File: config.mk
export PLATFORM = ihp-sg13g2
export DESIGN_NAME = rgb_pwm_fader
export DESIGN_NICKNAME = d
export VERILOG_FILES = /design/src/rtl/rgb_pwm_fader.sv
export SDC_FILE = /design/constraint.sdc
export NUM_CORES = 1
export LEC_CHECK = 0
export BUFFER_PORTS_ARGS = -buffer_cell sg13g2_buf_2
export CORE_ASPECT_RATIO = 1.1
export CORE_UTILIZATION = 55
export DETAILED_ROUTE_END_ITERATION = 6
export GPL_TIMING_DRIVEN = 0
export PLACE_DENSITY = 0.86
export SLEW_MARGIN = 0
export SYNTH_ARGS = -nofsm -noshare
export SYNTH_HDL_FRONTEND = slang
export SYNTH_SLANG_ARGS = --single-unit
File: constraint.sdc
create_clock -name CLK -period 2.51 [get_ports CLK]
set_input_delay 0.502 -clock CLK [delete_from_list [all_inputs] [get_ports CLK]]
set_output_delay 0.502 -clock CLK [all_outputs]
set_load 0.02 [all_outputs]
File: src/rtl/rgb_pwm_fader.sv
// Multi-channel LED PWM driver. Duty changes take effect only at a period
// boundary, either as a direct jump or as an optional one-step-per-interval fade.
module rgb_pwm_fader #(
    parameter int NCH      = 3,
    parameter int DW       = 7,
    parameter int PERIOD   = 100,
    parameter int LED_W    = 4,
    parameter int FADE_DIV = 1
) (
    input  logic                 CLK,
    input  logic                 RESETN,
    input  logic [NCH*DW-1:0]    LEVEL_IN,
    input  logic                 LOAD,
    input  logic                 FADE_EN,
    output logic [NCH*LED_W-1:0] LED_OUT,
    output logic                 PERIOD_TICK,
    output logic                 BUSY
);

    localparam int CW = $clog2(PERIOD);
    localparam int FW = (FADE_DIV > 1) ? $clog2(FADE_DIV) : 1;
    // Duty registers carry one extra bit so that a full-on level of PERIOD = 2^DW fits.
    localparam int AW = DW + 1;

    logic [CW-1:0] cnt;
    logic [FW-1:0] fdiv;
    logic [FW-1:0] fdiv_nxt;
    logic [AW-1:0] tgt     [NCH];
    logic [AW-1:0] act     [NCH];
    logic [AW-1:0] tgt_nxt [NCH];
    logic [AW-1:0] act_nxt [NCH];
    logic [AW-1:0] lvl     [NCH];
    logic          boundary;
    logic          fade_step;
    logic          busy_nxt;

    for (genvar g = 0; g < NCH; g++) begin : g_lvl
        assign lvl[g] = {1'b0, LEVEL_IN[g*DW +: DW]};
    end

    assign boundary  = (cnt == CW'(PERIOD - 1));
    assign fade_step = FADE_EN && (fdiv == FW'(FADE_DIV - 1));

    always_comb begin
        for (int i = 0; i < NCH; i++) begin
            tgt_nxt[i] = tgt[i];
            if (LOAD) begin
                tgt_nxt[i] = (lvl[i] > AW'(PERIOD)) ? AW'(PERIOD) : lvl[i];
            end
        end
    end

    // The boundary update deliberately reads the pre-edge target, so a LOAD
    // landing on the boundary cycle is only acted on one period later.
    always_comb begin
        fdiv_nxt = fdiv;
        for (int i = 0; i < NCH; i++) begin
            act_nxt[i] = act[i];
        end
        if (boundary) begin
            if (!FADE_EN) begin
                fdiv_nxt = '0;
                for (int i = 0; i < NCH; i++) begin
                    act_nxt[i] = tgt[i];
                end
            end else if (fade_step) begin
                fdiv_nxt = '0;
                for (int i = 0; i < NCH; i++) begin
                    if (act[i] < tgt[i]) begin
                        act_nxt[i] = act[i] + AW'(1);
                    end else if (act[i] > tgt[i]) begin
                        act_nxt[i] = act[i] - AW'(1);
                    end
                end
            end else begin
                fdiv_nxt = fdiv + FW'(1);
            end
        end
    end

    always_comb begin
        busy_nxt = 1'b0;
        for (int i = 0; i < NCH; i++) begin
            if (act_nxt[i] != tgt_nxt[i]) begin
                busy_nxt = 1'b1;
            end
        end
    end

    always_ff @(posedge CLK) begin
        if (!RESETN) begin
            cnt         <= '0;
            fdiv        <= '0;
            PERIOD_TICK <= 1'b0;
            BUSY        <= 1'b0;
            LED_OUT     <= '0;
            for (int i = 0; i < NCH; i++) begin
                tgt[i] <= '0;
                act[i] <= '0;
            end
        end else begin
            cnt         <= boundary ? '0 : cnt + CW'(1);
            fdiv        <= fdiv_nxt;
            PERIOD_TICK <= boundary;
            BUSY        <= busy_nxt;
            for (int i = 0; i < NCH; i++) begin
                tgt[i] <= tgt_nxt[i];
                act[i] <= act_nxt[i];
                LED_OUT[i*LED_W +: LED_W] <= {LED_W{AW'(cnt) < act[i]}};
            end
        end
    end

endmodule

==> results of run 1 <==
logic make-up after synthesis:
| family | Yosys count | synth area share [%] |
|---|---|---|
| compound gates | 211 | 20.3 |
| xor+xnor | 42 | 5.60 |
| buf+inv | 146 | 10.5 |
| flops | 60 | 27.0 |
| mux | 25 | 4.18 |
| other cells | 1 | 0.0667 |
| simple gates | 389 | 32.4 |
layer usage:
| metal | track usage (%) | part of all wire [%] |
|---|---|---|
| Metal2 | 33.0 | 44 |
| Metal3 | 19.7 | 41 |
| Metal4 | 1.73 | 14 |
| Metal5 | 0.404 | 1.3 |
area by class of cell:
type / instances / share of cell area [%]
Buffer: 103 / 7.22
Sequential cell: 60 / 22.4
Clock buffer: 17 / 5.71
Multi-Input combinational cell: 667 / 52.3
Timing Repair Buffer: 103 / 7.06
Tie cell: 60 / 3.32
Inverter: 42 / 1.82
Clock inverter: 4 / 0.166
critical path, delay by kind of cell (launching register included):
family	cells	cell delay (ns)
buffers and inverters	6	0.61
and+or+nand+nor	8	1.21
AOI/OAI and AO/OA	2	0.32
DFF	1	0.19
stage by stage:
| step | power, mW | TNS, ns | cell area (um2) |
|---|---|---|---|
| after floorplan | 1.62 | 0 | 11300 |
| after global placement | 1.72 | -0.420 | 11600 |
| after detailed placement | 1.73 | -1.91 | 12000 |
| after CTS | 3.08 | 0 | 12900 |
| after global routing | 3.20 | -0.0495 | 13100 |
| final | 3.10 | 0 | 13100 |
what timing repair did:
item                       in CTS  in global routing
setup endpoints to repair       1                  5
hold endpoints to repair        0                  0
pin swaps                       8                 21
setup buffers                   4                 16
resized for setup              19                 45
how the worst max path moves through the flow:
stage,slack [ns],end,from,cells after the start
after floorplan,0.33,BUSY$_SDFF_PN0_,LOAD,13
after CTS,0.02,BUSY$_SDFF_PN0_,cnt[1]$_SDFF_PP0_,16
after global routing,-0.05,BUSY$_SDFF_PN0_,act[0][6]$_SDFF_PN0_,15
after global placement,-0.42,BUSY$_SDFF_PN0_,LOAD,13
final,0.04,BUSY$_SDFF_PN0_,cnt[1]$_SDFF_PP0_,16
after detailed placement,-0.89,BUSY$_SDFF_PN0_,LOAD,15
power groups by stage:
stage	Clock, mW	Combinational (mW)	Sequential (mW)
after floorplan	0	0.281	1.34
after global placement	0	0.373	1.34
after detailed placement	0	0.388	1.34
after CTS	1.35	0.397	1.33
after global routing	1.40	0.467	1.33
final	1.33	0.436	1.33
registers in the layout (all words and copies together) (netlist names):
| signal | count |
|---|---|
| LED_OUT | 3 |
| act | 24 |
| BUSY | 1 |
| cnt | 7 |
| PERIOD_TICK | 1 |
| tgt | 24 |
cells in the final DEF, fill, tap and decap left out, drive strengths merged:
master,instances
and3,6
or4,6
tiehi,60
and2,34
a21oi,58
inv,46
a21o,25
o21ai,65
nor2b,23
nand3,32
xor2,19
nand3b,5
or2,13
nor3,29
nor2,85
nand2b,37
or3,11
dfrbpq,60
xnor2,23
a22oi,39
buf,223
mux2,25
nand2,64
a221oi,24
nand4,18
and4,10
nor4,16
==> results.sh, run 1 <==
export IMPL_status="complete, but fails checks"
export IMPL_violations="fanout limit"
export IMPL_max_slew_margin_pct=85.3
export IMPL_power_switching_mw=0.637
export IMPL_holdWs_ns=0.342
export IMPL_std_cell_rows=38
export IMPL_fin_crit_ns=2.47
export IMPL_syn_area_per_cell_um2=12.5
export IMPL_area_growth_pct=20.7
export IMPL_metal3_length_mm=12.5
export IMPL_nets=1079
export IMPL_die_area_um2=30900
export IMPL_syn_instance_count=874
export IMPL_drtAntennaViolNets=0
export IMPL_fin_util_pct=68.5
export IMPL_r2r_cells=16
export IMPL_port_buffers=35
export IMPL_ff_latch_area_um2=2940
export IMPL_synth_area_leaders="dfrbpq_1 (27%), nor2_1 (5.6%), o21ai_1 (5.4%)"
export IMPL_grt_total_usage_pct=13.3
export IMPL_timing_worst_setup_path_type="reg -> reg"
export IMPL_multi_input_area_um2=6870
export IMPL_crit_chain="buf_8 > and2_1 > buf_4 > nand4_1 > buf_4 > buf_4 > buf_4 > buf_4 > a221oi_1 > nand4_1 > nor4_2 > nand4_1 > nor4_2 > nand4_1 > nor4_2 > a21oi_1"
export IMPL_worstHoldStart="cnt[0]$_SDFF_PP0_"
export IMPL_cts_buffer_depth=2
export IMPL_reg2reg_from="cnt[1]$_SDFF_PP0_"
export IMPL_synth_seq_cells=60
export IMPL_clock_root_buffer="buf_8"
export IMPL_p_leak_nw=453
export IMPL_cts_buffers=17
export IMPL_required_ns=2.68
export IMPL_grt_pass1_vias=6591
export IMPL_synth_top_area_share_pct=27.0
export IMPL_critPathMaxFanout=8
export IMPL_p_int_mw=2.46
export IMPL_synth_common_cells="nor2_1 (84), buf_1 (68), o21ai_1 (65)"
export IMPL_pwr_share_seq_pct=43.1
export IMPL_clk_pin_slew_ns=0.03
export IMPL_grt_max_degree=17
export IMPL_clock_skew_final_ns=0.00584
export IMPL_via_per_inst=6.81
export IMPL_finalSetupViolCount=0
export IMPL_cts_sinks=60
export IMPL_nFillCells=988
export IMPL_max_freq_mhz=406
export IMPL_final_cells=1056
export IMPL_worst_path_max_delay_cell="a221oi_1"
export IMPL_cts_max_level=4
export IMPL_holdPathStages=2
export IMPL_synthFlopType="dfrbpq_1"
export IMPL_critPathMaxStageDelay_ns=0.22
export IMPL_wl_metal4_mm=4.13
export IMPL_drv_fanout=1
export IMPL_die_h_um=183
export IMPL_ys_types=36
export IMPL_synth_area_um2=10900
export IMPL_combPwrFrac_pct=14.1
export IMPL_grt_pass1_wl_mm=45.7
export IMPL_r2r_slack_ns=0.04
export IMPL_fin_ws_ns=0.0450
export IMPL_power_density_nw_per_um2=236
export IMPL_metal2_length_mm=13.4
export IMPL_hpwl_mm=23.3
export IMPL_gp_congestion=0.572
export IMPL_clock_latency_ns=0.30
export IMPL_firstDrtPassIters=5
export IMPL_wl_per_cell_um=28.8
export IMPL_arrival_ns=2.63
export IMPL_core_area_um2=19200
export IMPL_cts_tree="done"
export IMPL_hold_violations=0
export IMPL_wirelength_mm=30.4
export IMPL_drc=0
export IMPL_hold_path_end="cnt[0]$_SDFF_PP0_"
export IMPL_antenna_found_initial=0
export IMPL_placedCellCount=1016
export IMPL_cts_hold_buf=0
export IMPL_hp_class="reg -> reg"
export IMPL_synth_largest_area_cell="dfrbpq_1"
export IMPL_grt_ovfl_total=0
export IMPL_worstMarginPinSlew_ns=0.369
export IMPL_post_route_period_util_pct=98.2
export IMPL_initial_utilization_pct=56.8
export IMPL_io_pins=39
export IMPL_p_sw_share_pct=20.6
export IMPL_cp_common_cell="buf_4"
export IMPL_die_w_um=169
export IMPL_start_kind="flop"
export IMPL_max_vdd_ir_drop_mv=7.90
export IMPL_via_count=7194
export IMPL_critPathCaptureType="flop"
export IMPL_n_antenna_cell=0
export IMPL_seq_area_frac_synth_pct=27.0
export IMPL_yosys_cell_count_top_type="nor2_1"
export IMPL_pre_cts_ws_ns=-0.890
export IMPL_first_iter_violations=703
export IMPL_clkPwrFrac_pct=42.8
export IMPL_yosysWarningCount=3
export IMPL_maxCapViolations=0
export IMPL_tapCellCount=0
export IMPL_drive_gt1_share_pct=13.5
export IMPL_final_max_slew_viol_count=0
export IMPL_rsz0062_at_grt="yes"
export IMPL_r2r_end="BUSY$_SDFF_PN0_"
No activity file was read; power rests on OpenSTA's default activity.
==> inputs of run 2 (changes only) <==
--- a/config.mk
+++ b/config.mk
@@ -5,12 +5,12 @@
 export SDC_FILE = /design/constraint.sdc
 export NUM_CORES = 1
 export LEC_CHECK = 0
-export BUFFER_PORTS_ARGS = -buffer_cell sg13g2_buf_2
+export BUFFER_PORTS_ARGS = -buffer_cell sg13g2_buf_1
 export CORE_ASPECT_RATIO = 1.1
 export CORE_UTILIZATION = 55
 export DETAILED_ROUTE_END_ITERATION = 6
 export GPL_TIMING_DRIVEN = 0
-export PLACE_DENSITY = 0.86
+export PLACE_DENSITY = 0.74
 export SLEW_MARGIN = 0
 export SYNTH_ARGS = -nofsm -noshare
 export SYNTH_HDL_FRONTEND = slang
==> run 2 against run 1 <==
The flow still finishes with violations (fanout limit). Clock skew up 0.0098 ns. Design area up 0.95%. Die area unchanged. Clock power about the same. Utilization rose by 0.65 points. Non-clock buffer count up 10. Critical path depth shrank 3. Setup slack improved by 0.041 ns. Critical endpoint unchanged. Largest cell class unchanged. Largest power group is now clock. Highest routed layer unchanged.
==> results.sh, run 2 (synthesis gave the netlist of run 1 again) <==
export IMPL_antenna_found_initial=0
export IMPL_grt_pass1_vias=6441
export IMPL_core_area_um2=19200
export IMPL_io_pins=39
export IMPL_cts_buffer_depth=2
export IMPL_r2r_slack_ns=0.09
export IMPL_via_count=7101
export IMPL_p_leak_nw=447
export IMPL_required_ns=2.69
export IMPL_post_route_period_util_pct=96.6
export IMPL_holdPathStages=2
export IMPL_die_area_um2=30900
export IMPL_grt_ovfl_total=0
export IMPL_critPathMaxFanout=8
export IMPL_hp_class="reg -> reg"
export IMPL_worstHoldStart="cnt[0]$_SDFF_PP0_"
export IMPL_drv_fanout=1
export IMPL_finalSetupViolCount=0
export IMPL_grt_max_degree=17
export IMPL_wirelength_mm=31.1
export IMPL_die_h_um=183
export IMPL_nets=1089
export IMPL_max_vdd_ir_drop_mv=4.12
export IMPL_power_density_nw_per_um2=234
export IMPL_fin_crit_ns=2.42
export IMPL_die_w_um=169
export IMPL_first_iter_violations=614
export IMPL_hpwl_mm=23.7
export IMPL_grt_total_usage_pct=13.5
export IMPL_fin_util_pct=69.2
export IMPL_drive_gt1_share_pct=10.5
export IMPL_arrival_ns=2.60
export IMPL_clock_latency_ns=0.31
export IMPL_start_kind="flop"
export IMPL_gp_congestion=0.514
export IMPL_maxCapViolations=0
export IMPL_hold_path_end="cnt[0]$_SDFF_PP0_"
export IMPL_fin_area_um2=13300
export IMPL_cts_sinks=60
export IMPL_drc=0
export IMPL_worstMarginPinSlew_ns=0.417
export IMPL_place_area_um2=11900
export IMPL_cts_max_level=4
export IMPL_cts_hold_buf=0
export IMPL_grt_pass1_wl_mm=45.8
export IMPL_area_growth_pct=21.8
export IMPL_initial_utilization_pct=56.8
export IMPL_nFillCells=983
export IMPL_final_common_cell="buf_1"
export IMPL_r2r_cells=13
export IMPL_clock_root_buffer="buf_8"
export IMPL_via_per_inst=6.66
export IMPL_hold_violations=0
export IMPL_critPathCaptureType="flop"
export IMPL_std_cell_rows=38
export IMPL_total_power_mw=3.11
export IMPL_clock_skew_final_ns=0.0156
export IMPL_status="complete, but fails checks"
export IMPL_violations="fanout limit"
export IMPL_tapCellCount=0
export IMPL_max_slew_margin_pct=83.4
export IMPL_clk_pin_slew_ns=0.03
export IMPL_firstDrtPassIters=5
export IMPL_max_freq_mhz=413
export IMPL_top_regs="act x24, tgt x24, cnt x7"
export IMPL_final_max_slew_viol_count=0
export IMPL_n_antenna_cell=0
export IMPL_wl_per_cell_um=29.2
export IMPL_cts_buffers=17
export IMPL_cts_tree="done"
export IMPL_drtAntennaViolNets=0
export IMPL_reg2reg_from="act[0][4]$_SDFF_PN0_"
export IMPL_layout_common_cells="buf_1 (142), nor2_1 (81), o21ai_1 (65), nand2_1 (64), tiehi (60)"
export IMPL_timing_worst_setup_path_type="reg -> reg"
export IMPL_port_buffers=35
export IMPL_r2r_end="BUSY$_SDFF_PN0_"
[run 2: stage by stage]
| stage | TNS (ns) | cells | hold WS [ns] | setup WS, ns |
|---|---|---|---|---|
| global placement | -0.441 | 968 | 0.355 | -0.441 |
| detailed placement | -2.25 | 1016 | 0.360 | -0.829 |
| CTS | 0 | 1050 | 0.367 | 0.00377 |
| finish | 0 | 1066 | 0.348 | 0.0859 |
| floorplan | 0 | 933 | 0.312 | 0.333 |
| global route | -0.0496 | 1066 | 0.358 | -0.0496 |
[run 2: worst max-delay path by stage]
stage / start / endpoint / cells past startpoint
after detailed placement: LOAD / BUSY$_SDFF_PN0_ / 15
after global routing: act[0][7]$_SDFF_PN0_ / BUSY$_SDFF_PN0_ / 13
after CTS: act[0][6]$_SDFF_PN0_ / BUSY$_SDFF_PN0_ / 14
final: act[0][4]$_SDFF_PN0_ / BUSY$_SDFF_PN0_ / 13
after global placement: LOAD / BUSY$_SDFF_PN0_ / 13
after floorplan: LOAD / BUSY$_SDFF_PN0_ / 13
[run 2: per-layer routing]
metal	vias to the layer above	global-route usage [%]	routed length, um
Metal1	3379	-	-
Metal2	3199	32.9	13600
Metal5	-	0	308
Metal4	34	1.97	4130
Metal3	489	20.7	13100
[run 2: repair_timing]
item,4_1_cts,5_1_grt
pin swaps,8,28
setup buffers,13,21
setup endpoints to repair,3,8
resized for setup,24,57
[run 2: critical path, stage by stage (launching register included)]
cell and delay (ns):
dfrbpq_1 0.16, buf_2 0.10, buf_2 0.13, xor2_1 0.12
or4_1 0.26, buf_1 0.09, o21ai_1 0.22, nor2_2 0.12
mux2_1 0.17, mux2_1 0.18, a221oi_1 0.23, nand4_1 0.21
nor4_2 0.22, a21oi_1 0.09
[run 2: layout make-up]
class                      count  area (um2)  area share, %
clock buffer                  17         749           5.65
tie                           60         435           3.28
inverter                      42         236           1.78
sequential                    60        2940           22.2
clock inverter                 4        21.8          0.164
buffer                        99         956           7.21
multi-input combinational    667        6870           51.8
timing repair buffer         117        1050           7.92
[run 2: power by group]
group | internal, mW | switching, mW
clock network | 0.958 | 0.380
logic | 0.179 | 0.255
registers | 1.32 | 0.0128
total | 2.46 | 0.648
==> inputs of run 3 (changes only) <==
--- a/config.mk
+++ b/config.mk
@@ -10,8 +10,9 @@
 export CORE_UTILIZATION = 55
 export DETAILED_ROUTE_END_ITERATION = 6
 export GPL_TIMING_DRIVEN = 0
+export MAX_ROUTING_LAYER = Metal4
 export PLACE_DENSITY = 0.74
-export SLEW_MARGIN = 0
+export SLEW_MARGIN = 15
 export SYNTH_ARGS = -nofsm -noshare
 export SYNTH_HDL_FRONTEND = slang
 export SYNTH_SLANG_ARGS = --single-unit
==> run 3 against run 2 <==
Design area did not move. Count of clock-buffer cells in the layout did not move. Sequential power about the same. Clock skew down 0.00086 ns. Die area unchanged. Utilization unchanged. Clock power about the same. Register-to-register slack better by 0.02 ns. Critical path depth is the same. Wire length grew 0.11%. Largest cell class unchanged. The run still ends with fanout limit unresolved.
==> results.sh, run 3 (synthesis gave the netlist of run 1 again) <==
export IMPL_status="complete, but fails checks"
export IMPL_violations="fanout limit"
export IMPL_cts_max_level=4
export IMPL_gp_congestion=0.635
export IMPL_required_ns=2.69
export IMPL_p_leak_nw=447
export IMPL_clk_pin_slew_ns=0.03
export IMPL_drtAntennaViolNets=0
export IMPL_clock_root_buffer="buf_8"
export IMPL_holdPathStages=2
export IMPL_fin_ws_ns=0.101
export IMPL_grt_max_degree=17
export IMPL_antenna_found_initial=0
export IMPL_n_antenna_cell=0
export IMPL_max_vdd_ir_drop_mv=4.12
export IMPL_layout_common_cells="buf_1 (142), nor2_1 (81), o21ai_1 (65), nand2_1 (64), tiehi (60)"
export IMPL_max_slew_margin_pct=83.3
export IMPL_power_switching_mw=0.650
export IMPL_r2r_cells=13
export IMPL_critPathCaptureType="flop"
export IMPL_max_freq_mhz=415
export IMPL_final_common_cell="buf_1"
export IMPL_cts_buffer_depth=2
export IMPL_post_route_period_util_pct=96.0
export IMPL_clock_latency_ns=0.31
export IMPL_pre_cts_ws_ns=-0.829
export IMPL_pwr_share_seq_pct=42.9
export IMPL_via_per_inst=6.66
export IMPL_nets=1089
export IMPL_worst_path_max_delay_cell="or4_1"
export IMPL_r2r_end="BUSY$_SDFF_PN0_"
export IMPL_first_iter_violations=669
export IMPL_cts_sinks=60
export IMPL_placedCellCount=1016
export IMPL_port_buffers=35
export IMPL_grt_pass1_wl_mm=45.8
export IMPL_drive_gt1_share_pct=10.5
export IMPL_timing_worst_setup_path_type="reg -> reg"
export IMPL_finalSetupViolCount=0
export IMPL_die_area_um2=30900
export IMPL_cts_hold_buf=0
export IMPL_crit_chain="buf_2 > buf_2 > xor2_1 > or4_1 > buf_1 > o21ai_1 > nor2_2 > mux2_1 > mux2_1 > a221oi_1 > nand4_1 > nor4_2 > a21oi_1"
export IMPL_final_cells=1066
export IMPL_clock_skew_final_ns=0.0147
export IMPL_hold_violations=0
export IMPL_p_sw_share_pct=20.9
export IMPL_top_regs="act x24, tgt x24, cnt x7"
export IMPL_nFillCells=983
export IMPL_io_pins=39
export IMPL_grt_ovfl_total=0
export IMPL_wirelength_mm=31.1
export IMPL_final_max_slew_viol_count=0
export IMPL_critPathMaxFanout=8
export IMPL_arrival_ns=2.59
export IMPL_crit_family="simple AND/OR/NAND/NOR gates"
export IMPL_worstMarginPinSlew_ns=0.418
export IMPL_initial_utilization_pct=56.8
export IMPL_fin_area_um2=13300
export IMPL_area_growth_pct=21.8
export IMPL_core_area_um2=19200
export IMPL_p_int_mw=2.46
export IMPL_via_count=7095
export IMPL_tapCellCount=0
export IMPL_critical_path_buf_inv_count=3
export IMPL_power_density_nw_per_um2=234
export IMPL_grt_pass1_vias=6484
export IMPL_place_area_um2=11900
export IMPL_start_kind="flop"
export IMPL_die_w_um=169
export IMPL_hold_path_end="cnt[0]$_SDFF_PP0_"
export IMPL_wl_per_cell_um=29.2
export IMPL_clkPwrFrac_pct=43.1
export IMPL_r2r_slack_ns=0.10
export IMPL_reg2reg_from="act[0][4]$_SDFF_PN0_"
export IMPL_std_cell_rows=38
export IMPL_total_power_mw=3.11
export IMPL_hpwl_mm=23.7
export IMPL_worstHoldStart="cnt[0]$_SDFF_PP0_"
export IMPL_drv_fanout=1
export IMPL_critPathMaxStageDelay_ns=0.25
export IMPL_hp_class="reg -> reg"
export IMPL_combPwrFrac_pct=14.0
export IMPL_firstDrtPassIters=5
export IMPL_fin_crit_ns=2.41
export IMPL_tns_ns=0
export IMPL_die_h_um=183
export IMPL_drc=0
export IMPL_cts_buffers=17
export IMPL_grt_total_usage_pct=18.7
export IMPL_maxCapViolations=0
export IMPL_critPathLaunch="act[0][4]$_SDFF_PN0_"
export IMPL_cts_tree="done"
run 3: power groups by stage:
| stage | Combinational [mW] | Clock, mW | Sequential [mW] |
|---|---|---|---|
| CTS | 0.396 | 1.35 | 1.33 |
| floorplan | 0.281 | 0 | 1.34 |
| detailed placement | 0.387 | 0 | 1.34 |
| global route | 0.467 | 1.40 | 1.33 |
| global placement | 0.377 | 0 | 1.34 |
| finish | 0.434 | 1.34 | 1.33 |
run 3: worst min-delay path, cell delays in order (launching register included):
cell and delay, ns:
dfrbpq_1 0.18, buf_8 0.09, nor2_1 0.04
run 3: metal layers:
| metal | share of wire [%] | wire length [um] | up-vias | track usage (%) |
|---|---|---|---|---|
| Metal5 | 0 | 0 | - | - |
| Metal4 | 14 | 4290 | 0 | 1.81 |
| Metal3 | 43 | 13400 | 519 | 20.7 |
| Metal2 | 43 | 13500 | 3198 | 33.1 |
| Metal1 | - | - | 3378 | - |
run 3: what timing repair did:
item | CTS | global route
gates resized for setup | 24 | 57
endpoints found under the setup margin | 3 | 8
setup buffers | 13 | 21
pin swaps | 8 | 28
run 3: area by class of cell:
class	instances	area (um2)	share of cell area [%]
repair buffers	117	1050	7.92
inverters	42	236	1.78
clock inverters	4	21.8	0.164
multi-input cells	667	6870	51.8
clock buffers	17	749	5.65
tie cells	60	435	3.28
flip-flops and latches	60	2940	22.2
plain buffers	99	956	7.21
run 3: worst max-delay path by stage:
stage / to / slack [ns] / cells after the start
floorplan: BUSY$_SDFF_PN0_ / 0.33 / 13
global placement: BUSY$_SDFF_PN0_ / -0.44 / 13
detailed placement: BUSY$_SDFF_PN0_ / -0.83 / 15
CTS: BUSY$_SDFF_PN0_ / 0.004 / 14
global route: BUSY$_SDFF_PN0_ / -0.05 / 13
finish: BUSY$_SDFF_PN0_ / 0.10 / 13
run 3: per-stage QoR:
| step | hold WS, ns | util, % |
|---|---|---|
| floorplan | 0.312 | - |
| global placement | 0.355 | 60.3 |
| detailed placement | 0.360 | 62.2 |
| CTS | 0.367 | 67.1 |
| global route | 0.358 | 69.2 |
| finish | 0.347 | 69.2 |
